$ cat src/rtl/dpp_table_pkg.sv
// dpp_table_pkg: shared definitions for the dining-philosophers table.
//   PHILO_HUNGRY / PHILO_DONE : one-bit event words carried on the
//                               philosopher outbound FIFOs
//   table_state_t             : table arbiter states
package dpp_table_pkg;

    localparam logic PHILO_HUNGRY = 1'b1;
    localparam logic PHILO_DONE   = 1'b0;

    typedef enum logic [1:0] {
        SCAN  = 2'd0,
        CHK_L = 2'd1,
        CHK_R = 2'd2
    } table_state_t;

endpackage

$ cat src/rtl/dpp_rr_pick.sv
// dpp_rr_pick: combinational round-robin first-one finder.
//   req   in  N  request vector
//   rr    in  W  index searched first; search wraps modulo N
//   valid out 1  some request bit is set
//   idx   out W  first requesting index at or after rr (mod N)
module dpp_rr_pick #(
    parameter int N = 5,
    parameter int W = 3
) (
    input  logic [N-1:0] req,
    input  logic [W-1:0] rr,
    output logic         valid,
    output logic [W-1:0] idx
);

    localparam int unsigned NU = N;

    always_comb begin
        int unsigned c;
        logic [W-1:0] ci;
        valid = 1'b0;
        idx   = '0;
        c     = 0;
        ci    = '0;
        for (int unsigned k = 0; k < NU; k++) begin
            // explicit wrap: N need not be a power of two
            c = 32'(rr) + k;
            if (c >= NU) c = c - NU;
            ci = W'(c);
            if (!valid && req[ci]) begin
                valid = 1'b1;
                idx   = ci;
            end
        end
    end

endmodule

$ cat src/rtl/dpp_table.sv
// dpp_table: central arbiter of the dining-philosophers design. Drains each
// philosopher's outbound event FIFO (HUNGRY / DONE), owns the fork bitmap,
// grants forks and re-offers freed forks to waiting neighbours.
//   clk        in   1        system clock
//   reset      in   1        synchronous, active-high reset
//   foutData   in   N_PHILO  head-of-FIFO event per philosopher (FWFT)
//   foutEmpty  in   N_PHILO  philosopher FIFO empty flags
//   foutAck    out  N_PHILO  one-cycle pop strobe to philosopher FIFO i
//   may_eat    out  N_PHILO  one-cycle grant pulse to philosopher i
//   eating     out  N_PHILO  philosopher i currently holds its forks
//   err        out  1        sticky protocol error
// Build option: define DPP_TABLE_ERR_EN to enable protocol checking;
// otherwise err is tied low and no checking logic exists.
module dpp_table
    import dpp_table_pkg::*;
#(
    parameter int N_PHILO = 5
) (
    input  logic               clk,
    input  logic               reset,
    input  logic [N_PHILO-1:0] foutData,
    input  logic [N_PHILO-1:0] foutEmpty,
    output logic [N_PHILO-1:0] foutAck,
    output logic [N_PHILO-1:0] may_eat,
    output logic [N_PHILO-1:0] eating,
    output logic               err
);

    localparam int IDX_W = (N_PHILO > 1) ? $clog2(N_PHILO) : 1;

    function automatic logic [IDX_W-1:0] inc(input logic [IDX_W-1:0] x);
        return (x == IDX_W'(N_PHILO - 1)) ? '0 : x + IDX_W'(1);
    endfunction

    function automatic logic [IDX_W-1:0] dec(input logic [IDX_W-1:0] x);
        return (x == '0) ? IDX_W'(N_PHILO - 1) : x - IDX_W'(1);
    endfunction

    table_state_t       state_q, state_d;
    logic [IDX_W-1:0]   rr_q, rr_d;
    logic [IDX_W-1:0]   cur_q, cur_d;
    logic [N_PHILO-1:0] forks_q, forks_d;
    logic [N_PHILO-1:0] hungry_q, hungry_d;
    logic [N_PHILO-1:0] eating_d, ack_d, may_eat_d;

    logic               pick_valid;
    logic [IDX_W-1:0]   pick_idx, pick_nb;
    logic               ev_hungry, ev_done, ev_bad;

    // A FIFO whose pop is still in flight keeps showing the consumed word
    // for one more cycle, so it is masked out of the request vector.
    dpp_rr_pick #(
        .N (N_PHILO),
        .W (IDX_W)
    ) u_pick (
        .req   (~foutEmpty & ~foutAck),
        .rr    (rr_q),
        .valid (pick_valid),
        .idx   (pick_idx)
    );

    assign pick_nb   = inc(pick_idx);
    assign ev_hungry = (foutData[pick_idx] == PHILO_HUNGRY);
    assign ev_done   = (foutData[pick_idx] == PHILO_DONE);

`ifdef DPP_TABLE_ERR_EN
    logic err_q, err_d;

    assign ev_bad = ev_hungry ? (eating[pick_idx] | hungry_q[pick_idx])
                              : !eating[pick_idx];
    assign err    = err_q;

    always_ff @(posedge clk) begin
        if (reset) err_q <= 1'b0;
        else       err_q <= err_d;
    end

    always_comb begin
        err_d = err_q;
        if (state_q == SCAN && pick_valid && ev_bad) err_d = 1'b1;
    end
`else
    assign ev_bad = 1'b0;
    assign err    = 1'b0;
`endif

    always_comb begin
        logic [IDX_W-1:0] side, side_nb;
        state_d   = state_q;
        rr_d      = rr_q;
        cur_d     = cur_q;
        forks_d   = forks_q;
        hungry_d  = hungry_q;
        eating_d  = eating;
        ack_d     = '0;
        may_eat_d = '0;
        side      = '0;
        side_nb   = '0;

        case (state_q)
            SCAN: begin
                if (pick_valid) begin
                    ack_d[pick_idx] = 1'b1;
                    rr_d            = pick_nb;
                    if (ev_bad) begin
                        // erroneous events are popped but change no state
                    end else if (ev_hungry) begin
                        if (!forks_q[pick_idx] && !forks_q[pick_nb]) begin
                            forks_d[pick_idx]   = 1'b1;
                            forks_d[pick_nb]    = 1'b1;
                            eating_d[pick_idx]  = 1'b1;
                            may_eat_d[pick_idx] = 1'b1;
                        end else begin
                            hungry_d[pick_idx] = 1'b1;
                        end
                    end else if (ev_done) begin
                        forks_d[pick_idx]  = 1'b0;
                        forks_d[pick_nb]   = 1'b0;
                        eating_d[pick_idx] = 1'b0;
                        cur_d              = pick_idx;
                        state_d            = CHK_L;
                    end
                end
            end
            CHK_L, CHK_R: begin
                side    = (state_q == CHK_L) ? dec(cur_q) : inc(cur_q);
                side_nb = inc(side);
                if (hungry_q[side] && !forks_q[side] && !forks_q[side_nb]) begin
                    forks_d[side]   = 1'b1;
                    forks_d[side_nb] = 1'b1;
                    eating_d[side]  = 1'b1;
                    may_eat_d[side] = 1'b1;
                    hungry_d[side]  = 1'b0;
                end
                state_d = (state_q == CHK_L) ? CHK_R : SCAN;
            end
            default: state_d = SCAN;
        endcase
    end

    always_ff @(posedge clk) begin
        if (reset) begin
            state_q  <= SCAN;
            rr_q     <= '0;
            cur_q    <= '0;
            forks_q  <= '0;
            hungry_q <= '0;
            eating   <= '0;
            foutAck  <= '0;
            may_eat  <= '0;
        end else begin
            state_q  <= state_d;
            rr_q     <= rr_d;
            cur_q    <= cur_d;
            forks_q  <= forks_d;
            hungry_q <= hungry_d;
            eating   <= eating_d;
            foutAck  <= ack_d;
            may_eat  <= may_eat_d;
        end
    end

endmodule

$ cat config.mk
export PLATFORM = asap7
export DESIGN_NAME = dpp_table
export DESIGN_NICKNAME = d
export VERILOG_FILES = /design/src/rtl/dpp_table_pkg.sv /design/src/rtl/dpp_rr_pick.sv /design/src/rtl/dpp_table.sv
export SDC_FILE = /design/constraint.sdc
export NUM_CORES = 1
export LEC_CHECK = 0
export BUFFER_PORTS_ARGS = -buffer_cell BUFx4_ASAP7_75t_R
export CORE_MARGIN = 2
export CORE_UTILIZATION = 40
export CORNER = BC
export CTS_CLUSTER_SIZE = 24
export DETAILED_ROUTE_END_ITERATION = 10
export HOLD_SLACK_MARGIN = 3.0
export PLACE_DENSITY = 0.55
export REMOVE_ABC_BUFFERS = 1
export SETUP_SLACK_MARGIN = 5.0
export SLEW_MARGIN = 5
export SYNTH_ARGS = -nofsm -noshare
export SYNTH_HDL_FRONTEND = slang
export SYNTH_HIERARCHICAL = 1
export SYNTH_MINIMUM_KEEP_SIZE = 0
export SYNTH_SLANG_ARGS = --single-unit
$ cat constraint.sdc
# times in ps, capacitances in fF
create_clock -name clk -period 830 [get_ports clk]
set_clock_uncertainty 20 [all_clocks]
set_input_delay 83 -clock clk [delete_from_list [all_inputs] [get_ports clk]]
set_output_delay 83 -clock clk [all_outputs]
set_load 1 [all_outputs]
Yosys cells after proc, flatten, opt, wreduce, memory -nomap -nowiden --
Cells that the tools add are included.
Operators by class: add/sub/neg operators 13, $lt $le $gt $ge 18, eq/ne operators 11, mux-type cells 74, bitwise logic cells 20, reduce and logical (&&, ||, !) cells 29
Operators with widths (count):
- 5-bit 2-to-1 mux | 16
- 3-bit 2-to-1 mux | 15
- 5-bit case mux with 2 select lines | 4
- 3-bit by 4-bit less-than comparator with 1-bit output, second input constant | 9
- 5-bit bitwise OR | 7
- 1-bit binary-select mux with 3-bit select | 11
- 5-bit bitwise AND | 5
- 5-bit inverter | 5
- 1-bit 2-to-1 mux | 20
- 4-bit by 3-bit greater-or-equal comparator with 1-bit output, second input constant | 4
- 3-bit subtractor, second input constant | 5
- 1-bit demux with 3-bit select | 4
- 3-bit by 1-bit greater-or-equal comparator with 1-bit output, second input constant | 4
- 1-bit logical AND | 11
- 2-bit inequality test, second input constant | 5
- 3-bit by 1-bit adder with 3-bit output, second input constant | 3
- 3-bit equality test, second input constant | 3
- 3-bit by 2-bit adder with 4-bit output, second input constant | 2
- 1-bit zero test | 8
- 2-bit 2-to-1 mux | 3
- 5-bit AND reduction | 1
- 3-bit by 1-bit adder with 4-bit output, second input constant | 1
- 3-bit by 3-bit adder with 4-bit output, second input constant | 1
- 2-bit case mux with 2 select lines | 1
- other kinds (14) | 17
Word-level totals: register bits after elaboration 33, bits of input ports 12, output and inout port bits 16, word-level logic and storage cells 173

Depth between registers and ports, before layout --
Gate-level depths: netlist (run 1).
depth in word-level cells 28, mapped depth 20, mapped depth without buffers 17

Modules after synthesis --
The synthesis (run 1) kept the hierarchy.
By module, submodules not included:
- dpp_table | instances 1, cells an instance 299, area an instance 34.613 µm², seq. area each 9.623 µm²
- dpp_rr_pick | instances 1, cells an instance 108, area an instance 12.160 µm², seq. area each 0.000 µm²

Worst setup path before layout (run 1) --
Ideal clock, no wire load.
path type input to register, start in foutEmpty[2], end reg eating[3], library setup time 15.2 ps, arrival 435.2 ps, required time 794.8 ps, slack 359.6 ps, stages 17, path buffers 2, cells stage by stage NOR2x1 -> AND2x4 -> AO21x2 -> AO32x1 -> OA33x2 -> NOR3x1 -> OA211x2 -> OR3x1 -> BUFx4f -> INVx2 -> AND3x2 -> AOI211x1 -> OA21x2 -> BUFx3 -> AND2x2 -> OR4x1 -> OAI21x1
On the way: word-level cells in the longest chain between the ends 26, elaborated cells between the ends (all ways) 57, those cells by class 1 x add/sub; 2 x order compare; 3 x eq/ne; 33 x mux; 5 x bitwise; 13 x reduce/logical
RTL lines:
- from (decl) | RTL line dpp_table.sv:22 | input logic [N_PHILO-1:0] foutEmpty,
- 5-bit inverter * | RTL line dpp_table.sv:56 | .req (~foutEmpty & ~foutAck),
- 5-bit bitwise AND * | RTL line dpp_table.sv:56
- 1-bit binary-select mux with 3-bit select | RTL line dpp_rr_pick.sv:30 | if (!valid && req[ci]) begin
- 1-bit 2-to-1 mux (implied by the code) | RTL line dpp_rr_pick.sv:30
- 1-bit 2-to-1 mux | RTL line dpp_rr_pick.sv:30
- 1-bit zero test | RTL line dpp_rr_pick.sv:30
- 1-bit logical AND | RTL line dpp_rr_pick.sv:30
- 1-bit 2-to-1 mux | RTL line dpp_rr_pick.sv:30
- (+9 left out)
- named net pick_idx[1] | RTL line dpp_table.sv:47 | logic [IDX_W-1:0] pick_idx, pick_nb;
- (+1 left out)
- 1-bit logical AND (implied by the code) | RTL line dpp_table.sv:111, dpp_table.sv:119
- 1-bit 2-to-1 mux (implied by the code) | RTL line dpp_table.sv:111, dpp_table.sv:119
- 1-bit demux with 3-bit select | RTL line dpp_table.sv:111, dpp_table.sv:119
- 5-bit bitwise OR (no source line) / 5-bit inverter (equally long branches)
- 5-bit 2-to-1 mux / 5-bit bitwise AND (equally long branches)
- 5-bit 2-to-1 mux | RTL line dpp_table.sv:107 | end else if (ev_hungry) begin
- 5-bit 2-to-1 mux | RTL line dpp_table.sv:102 | if (pick_valid) begin
- 5-bit case mux with 2 select lines | RTL line dpp_table.sv:100 | case (state_q)
- to (signal assigned) | RTL line dpp_table.sv:157 | eating <= eating_d;
- to (decl) | RTL line dpp_table.sv:25 | output logic [N_PHILO-1:0] eating,
The timed path passes the listed nets; every way through them passes the cells marked *. The select of a mux whose other input is x is not followed. A chain may end at the register's enable or synchronous reset.

Worst setup path after layout (run 1) --
start reg rr_q[0], end reg forks_q[0]
On the way: word-level cells in the longest chain between the ends 28, elaborated cells between the ends (all ways) 82, those cells by class 10 x add/sub; 9 x order compare; 3 x eq/ne; 40 x mux; 6 x bitwise; 14 x reduce/logical
RTL lines:
- from (decl) | RTL line dpp_table.sv:40 | logic [IDX_W-1:0] rr_q, rr_d;
- from (signal assigned) | RTL line dpp_table.sv:153 | rr_q <= rr_d;
- parallel branches: the longest is 16 deep, another holds 3-bit by 1-bit adder with 4-bit output
- 3-bit 2-to-1 mux * | RTL line dpp_rr_pick.sv:30
- named net pick_idx[0] | RTL line dpp_table.sv:47
- 3-bit by 1-bit adder with 3-bit output / 3-bit equality test (equally long branches) | RTL line dpp_table.sv:32 | return (x == IDX_W'(N_PHILO - 1)) ? '0 : x + IDX_W'(1);
- 3-bit 2-to-1 mux | RTL line dpp_table.sv:32
- 3-bit by 4-bit less-than comparator with 1-bit output (implied by the code) / 3-bit by 1-bit greater-or-equal comparator with 1-bit output (equally long branches) | RTL line dpp_table.sv:110, dpp_table.sv:118
- 1-bit logical AND (implied by the code) | RTL line dpp_table.sv:110, dpp_table.sv:118
- 1-bit 2-to-1 mux (implied by the code) | RTL line dpp_table.sv:110, dpp_table.sv:118
- 1-bit demux with 3-bit select | RTL line dpp_table.sv:110, dpp_table.sv:118
- 5-bit bitwise OR (no source line) / 5-bit inverter (equally long branches)
- 5-bit 2-to-1 mux / 5-bit bitwise AND (equally long branches)
- 5-bit 2-to-1 mux | RTL line dpp_table.sv:107
- 5-bit 2-to-1 mux | RTL line dpp_table.sv:102
- 5-bit case mux with 2 select lines | RTL line dpp_table.sv:100
- to (signal assigned) | RTL line dpp_table.sv:155 | forks_q <= forks_d;
- to (decl) | RTL line dpp_table.sv:42 | logic [N_PHILO-1:0] forks_q, forks_d;
Mark *: on every way through the listed nets, which the timed path passes. The select of a mux whose other input is x is not followed.

==> results of run 1 <==
synthesized netlist by cell type, drive strengths merged:
library cell	instances	area (um^2)
INV	50	2.41
AND2	36	3.32
AO21	33	2.90
DFFHQN	33	9.62
BUF	28	3.16
OA211	26	3.03
NOR2	23	2.13
AND3	21	1.85
OA21	21	2.14
AND4	19	1.94
NAND2	18	1.57
OR3	17	1.49
AO32	14	1.65
AOI211	12	2.10
OAI21	12	1.40
OR2	8	0.787
AO221	6	0.875
OR4	5	0.510
XNOR2	4	0.642
AO22	3	0.394
AOI21	3	0.350
AOI22	3	0.437
AOI221	2	0.408
NOR3	2	0.321
OA22	2	0.292
AO211	1	0.233
AO31	1	0.233
NAND3	1	0.160
OA31	1	0.219
OA33	1	0.146
TIELO	1	0.0437
area by class of cell:
cell class	count	share of cell area
Multi-Input combinational cell	295	0.636
Sequential cell	33	0.194
Timing Repair Buffer	26	0.0535
Inverter	50	0.0485
Tap cell	78	0.0459
Clock buffer	8	0.0212
Tie cell	1	0.000882
kinds of logic after synthesis:
| logic type | share of synthesized area |
|---|---|
| AOI/OAI and AO/OA | 0.359 |
| xor gates and xnor gates | 0.0137 |
| buffers and inverters | 0.119 |
| DFF | 0.206 |
| other | 0.000935 |
| and+or+nand+nor | 0.301 |
through the flow:
step                hold slack, ps  utilization  area (um^2)  setup WS, ps  std cells
finish                        20.5        0.438         49.6           229        491
global route                  23.4        0.438         49.6           212        491
global placement              20.7        0.429         48.5           251        483
detailed placement            20.7        0.429         48.5           241        483
CTS                           21.0        0.438         49.6           240        491
floorplan                     18.8            -         43.6           294        379
sequential cells by signal, indices dropped and copies added (netlist names):
| register | cells |
|---|---|
| eating | 5 |
| may_eat | 5 |
| state_q | 2 |
| rr_q | 3 |
| foutAck | 5 |
| forks_q | 5 |
| hungry_q | 5 |
| cur_q | 3 |
layout by cell type (no fill, tap or decap), drive strengths merged:
cell    instances
INV            50
AO31            1
TIELO           1
AND3           21
OA33            1
BUF            34
AO32           14
AND4           19
OR2             8
OR3            17
AO22            3
OAI21          12
DFFHQN         33
NAND2          18
OR4             5
OA21           21
AO211           1
AO21           33
AOI21           3
OA31            1
NOR2           23
AOI211         12
AND2           36
OA211          26
AOI221          2
AOI22           3
NAND3           1
AO221           6
NOR3            2
OA22            2
XNOR2           4
worst reg2reg max path, delay by kind of cell (launching register included):
kind            cells  stage delay [ps]
compound gates      6              210
buf+inv             3              134
flops               1               39
simple gates        6              188
how the worst max path moves through the flow:
| stage | startpoint | end | slack, ps | cells past startpoint |
|---|---|---|---|---|
| after floorplan | rr_q[0] | forks_q[0] | 294 | 15 |
| after global placement | rr_q[0] | forks_q[0] | 251 | 15 |
| after detailed placement | rr_q[0] | forks_q[0] | 241 | 15 |
| after CTS | rr_q[0] | forks_q[0] | 240 | 15 |
| after global routing | rr_q[0] | forks_q[0] | 212 | 15 |
| final | rr_q[0] | forks_q[0] | 229 | 15 |
routing by layer:
metal / part of all wire / vias to the layer above
M5: 0.017 / 0
M3: 0.43 / 275
M6: 0 / 0
M7: 0 / -
M4: 0.11 / 15
M1: - / 1476
M2: 0.44 / 2061
==> impl_results.md, run 1 <==
- Post-synthesis average cell area: 0.115 um^2
- Clk buf depth: 2
- Routed len/inst: between 2 and 2.5 um
- Critical path buffer and inverter count: 3
- GR M3 Demand/Resource: 0.109
- Post-Synthesis Cells: ~400
- Area used by multi-input combinational logic: 31.5 um^2
- Initial Utilization: 0.413
- RSZ-0062 raised after global routing: false
- Site row count: 39
- Grt peak-use layer: M2
- Crit path kind: flip-flop to flip-flop
- Pin count of the biggest net entering global routing: 21
- Antenna diode instance count: 0
- Register bit total from synthesis: 33
- CTS Root Cell: BUFx4_ASAP7_75t_R
- Clock sinks: 33
- Horizontal die dimension: approximately 15 um
- Depth of the worst register-to-register path: 15
- GPL Wtd Cong: roughly 0.59
- CTS HTree Levels: 2
- Number of failing setup endpoints in the final timing report: 0
- Reg2Reg Launch Point: rr_q[0]
- Detailed Route WL: ~1.1 mm
- CTS tree: built
- M2 Routed Length: about 500 um
- Outcome: finished, final reports clean
- Via/cell ratio: 7.79
- Clock edge transition at the registers on the reported setup and hold paths: roughly 16 ps
- Proportion of synthesized chip area in sequential cells: 0.206
- Core area: 113 um^2
- CP startpoint kind: flip-flop
- Die boundary height: 14.8 um
- Remaining max-slew budget at the tightest pin: 0.556
- Number of hold buffers added after cts: 0
- Total via count after detailed routing: roughly 3,800
- Minimum period implied by the final worst setup slack: about 600 ps
- Wire length of the first global-routing pass: between 1.5 and 2 mm
- Full die area: approximately 220 um^2
- Arrival time at the worst endpoint: 613 ps
- Yosys warnings: 33
- Hold Vio Cnt, Final: 0
- Residual antenna-violating net count after detailed routing: 0
- Max incr delay on CP: around 72 ps
- Cells on Worst Hold Path: 1
- Setup fix buffers added after clock tree synthesis: 0
- Overall overflow remaining after global route: 0
- Ordered list of cells on the worst path: INVx1, INVx1, AND2x2, AO32x1, OA33x2, AND3x1, AO22x1, OR4x1, INVx2, AND3x2, AOI211x1, OAI21x1, NOR2x1, OR4x1, OAI21x1
- Cell variety after synth: 43
- Number of detailed-routing iterations run before antenna repair: 4
- I/O pin count: 28
- Final critical-path share of the clock period: 0.724
- Inserted Clock Buffers: 5
- Slew at the pin closest to its max-slew limit: around 140 ps
- Routing usage on M2: 0.170
- Filler cell count: 599
- DRC marker count from the first detailed-route iteration: approximately 110
- Post-detailed-route DRC marker count: 0
- Vias in the first global route: between 3,000 and 4,000
- Reg2reg end: forks_q[0]
- Max-cap violation count: 0
- M4 capacity usage during global routing: 0.00928
- Worst Hold Class: flip-flop to flip-flop
- Insertion delay of the later-clocked pin in the worst-skew pair: 41 ps
- Total M4 wirelength after detailed routing: ~120 um
- Maximum fanout encountered on the critical timing path: 20
- M3 routed wirelength: between 400 and 500 um
- FF+latch area: between 9 and 10 um^2
- Kind of capture point of the worst setup path: flip-flop
- Slack of the worst reg-to-reg path: roughly 230 ps
- Required time of the critical path: about 840 ps
- Top delay family on crit path: compound AO/OA/AOI/OAI gates
- CP max-delay cell: AOI211x1_ASAP7_75t_R
- Source of the worst hold timing path: rr_q[2]
- Resize count post-CTS: 0
- All-layer global routing usage: 0.0613
- Total standard cell area after synthesis: around 47 um^2
- Total Neg Setup Slack: 0 ps
- Ratio of cells with drive above 1 in the final layout: 0.366
- Layout-stage area growth over the synthesis result: 6.02%
- Port buffer count: 26
- Final Max Slew Viols: 0
- Final HPWL DP: between 800 and 900 um
- Maximum operating frequency: ~1700 MHz
- Worst hold path endpoint: rr_q[2]
- Nets@finish: approximately 420
Power of run 1 is not shown: default switching activity piles up to over one toggle a cycle in this logic, so the estimate is an artifact.
==> run 2: changes to the inputs <==
Settings changed: PLACE_DENSITY 0.55 to 0.57.
Clock period 830 ps to 510 ps, I/O delays scaled along.
==> run 2 against run 1 <==
  * Routed wire length down 0.44%
  * Global-route usage down 0.064 points
  * Maximum frequency up 23%
  * Die area unchanged
==> impl_results.md, run 2 (synthesis results as in run 1) <==
- Minimum period implied by the final worst setup slack: 488 ps (-113 ps)
- Insertion delay of the later-clocked pin in the worst-skew pair: 41 ps (about the same)
- Worst Hold Class: input pin to flip-flop
- Outcome: finished, final reports clean
- Inserted Clock Buffers: 5 (unchanged)
- Clk buf depth: 2 (unchanged)
- Vias in the first global route: 3,386 (+2.5%)
- Final Max Slew Viols: 0 (unchanged)
- M3 routed wirelength: 498 um (+2.3%)
- Cells on Worst Hold Path: 2 (+1)
- Arrival time at the worst endpoint: 497 ps (-115 ps)
- Required time of the critical path: 519 ps (-322 ps)
- CTS Root Cell: BUFx4_ASAP7_75t_R
- Pin count of the biggest net entering global routing: 19 (-9.5%)
- Number of detailed-routing iterations run before antenna repair: 4 (unchanged)
- Kind of capture point of the worst setup path: flip-flop
- Residual antenna-violating net count after detailed routing: 0 (unchanged)
- Setup fix buffers added after clock tree synthesis: 0 (unchanged)
- All-layer global routing usage: 0.0607 (-0.000639)
- Port buffer count: 26 (unchanged)
- Remaining max-slew budget at the tightest pin: 0.718 (+0.162)
- Layout-stage area growth over the synthesis result: 7.36%
- RSZ-0062 raised after global routing: false
- Overall overflow remaining after global route: 0 (unchanged)
- Clock sinks: 33 (unchanged)
- Depth of the worst register-to-register path: 19 (+4)
- Routed len/inst: 2.27 um (-1.8%)
- Filler cell count: 584 (-2.5%)
- DRC marker count from the first detailed-route iteration: 131 (+21%)
- M2 Routed Length: 498 um (-1.2%)
- Max-cap violation count: 0 (unchanged)
- Core area: 113 um^2 (unchanged)
- Post-detailed-route DRC marker count: 0 (unchanged)
- Antenna diode instance count: 0 (unchanged)
- Worst setup timing slack at the placement stage: 14.9 ps (-226 ps)
- Final critical-path share of the clock period: 0.957 (+0.233)
- Leading cell type in the layout, fill and taps excluded: INVx1_ASAP7_75t_R
- Final HPWL DP: 842 um (+0.56%)
- Total M4 wirelength after detailed routing: 118 um (-4.8%)
- Slew at the pin closest to its max-slew limit: 90.3 ps (-51.9 ps)
- Ratio of cells with drive above 1 in the final layout: 0.381 (+0.0153)
- Hold Vio Cnt, Final: 0 (unchanged)
- CTS HTree Levels: 2 (unchanged)
- Die boundary height: 14.8 um (unchanged)
- Leading cell types in the layout, fill and taps excluded: INVx1_ASAP7_75t_R (37), AND2x2_ASAP7_75t_R (33), DFFHQNx1_ASAP7_75t_R (33)
- Via/cell ratio: 7.80 (about the same)
- Nets@finish: 431 (+1.7%)
- Wire length of the first global-routing pass: 1.76 mm (-0.45%)
- Full die area: 219 um^2 (unchanged)
- Site row count: 39 (unchanged)
- Clock edge transition at the registers on the reported setup and hold paths: 17 ps (about the same)
- CP startpoint kind: flip-flop
- Total via count after detailed routing: 3,884 (+1.5%)
- GPL Wtd Cong: 0.607 (+3.0%)
- Detailed Route WL: 1.13 mm (-0.44%)
- I/O pin count: 28 (unchanged)
- Setup slack after layout: 22.0 ps (-207 ps)
- Initial Utilization: 0.413 (unchanged)
- CTS tree: built
- Horizontal die dimension: 14.8 um (unchanged)
- Number of failing setup endpoints in the final timing report: 0 (unchanged)
- Maximum operating frequency: 2050 MHz (+23%)
- Crit path kind: flip-flop to flip-flop
- Maximum fanout encountered on the critical timing path: 12 (-40%)
run 2: routing by layer:
layer / global-route usage / share of wire
M4: 0.0118 / 0.10
M2: 0.166 / 0.44
M7: 0 / 0
M6: 0 / 0
M5: 0.00894 / 0.013
M3: 0.108 / 0.44
run 2: what timing repair did:
action                                  CTS  global route
resized for setup                         0             2
hold buffers                              0             0
endpoints found under the setup margin    0             8
run 2: final timing paths:
kind | from | end | slack [ps]
min | reset | eating[2] | 11
min reg2reg | rr_q[2] | rr_q[2] | 23
max reg2reg | rr_q[2] | forks_q[4] | 22
max | rr_q[2] | forks_q[4] | 22
run 2: area by class of cell:
cell class,instances,area (um^2),share of cell area
Multi-Input combinational cell,295,31.5,0.628
Sequential cell,33,9.62,0.192
Timing Repair Buffer,33,3.32,0.0662
Inverter,50,2.43,0.0485
Tap cell,78,2.27,0.0453
Clock buffer,8,0.977,0.0195
Tie cell,1,0.0437,0.000871
run 2: critical path: stages, from the launching register on:
cell	delay, ps
DFFHQNx1_ASAP7_75t_R	43
INVx2_ASAP7_75t_R	26
BUFx3_ASAP7_75t_R	25
NOR2x1_ASAP7_75t_R	17
AO32x1_ASAP7_75t_R	31
AOI21x1_ASAP7_75t_R	14
AO221x1_ASAP7_75t_R	31
AND3x1_ASAP7_75t_R	25
OA211x2_ASAP7_75t_R	21
OR3x1_ASAP7_75t_R	28
BUFx3_ASAP7_75t_R	23
AND2x2_ASAP7_75t_R	15
AO21x1_ASAP7_75t_R	13
AND3x1_ASAP7_75t_R	19
AOI211x1_ASAP7_75t_R	17
BUFx3_ASAP7_75t_R	32
AO21x1_ASAP7_75t_R	19
AO21x1_ASAP7_75t_R	14
OA211x2_ASAP7_75t_R	26
AOI211x1_ASAP7_75t_R	11
run 2: metrics by stage:
| step | hold slack (ps) | utilization | cell area [um^2] | setup TNS [ps] | instances |
|---|---|---|---|---|---|
| floorplan | 18.8 | - | 43.6 | -152 | 379 |
| global placement | 20.6 | 0.435 | 49.2 | 0 | 490 |
| detailed placement | 21.2 | 0.435 | 49.2 | 0 | 490 |
| CTS | 10.4 | 0.444 | 50.2 | 0 | 498 |
| global route | 10.3 | 0.444 | 50.2 | 0 | 498 |
| finish | 10.6 | 0.444 | 50.2 | 0 | 498 |
Power of run 2 is left out for the same reason.
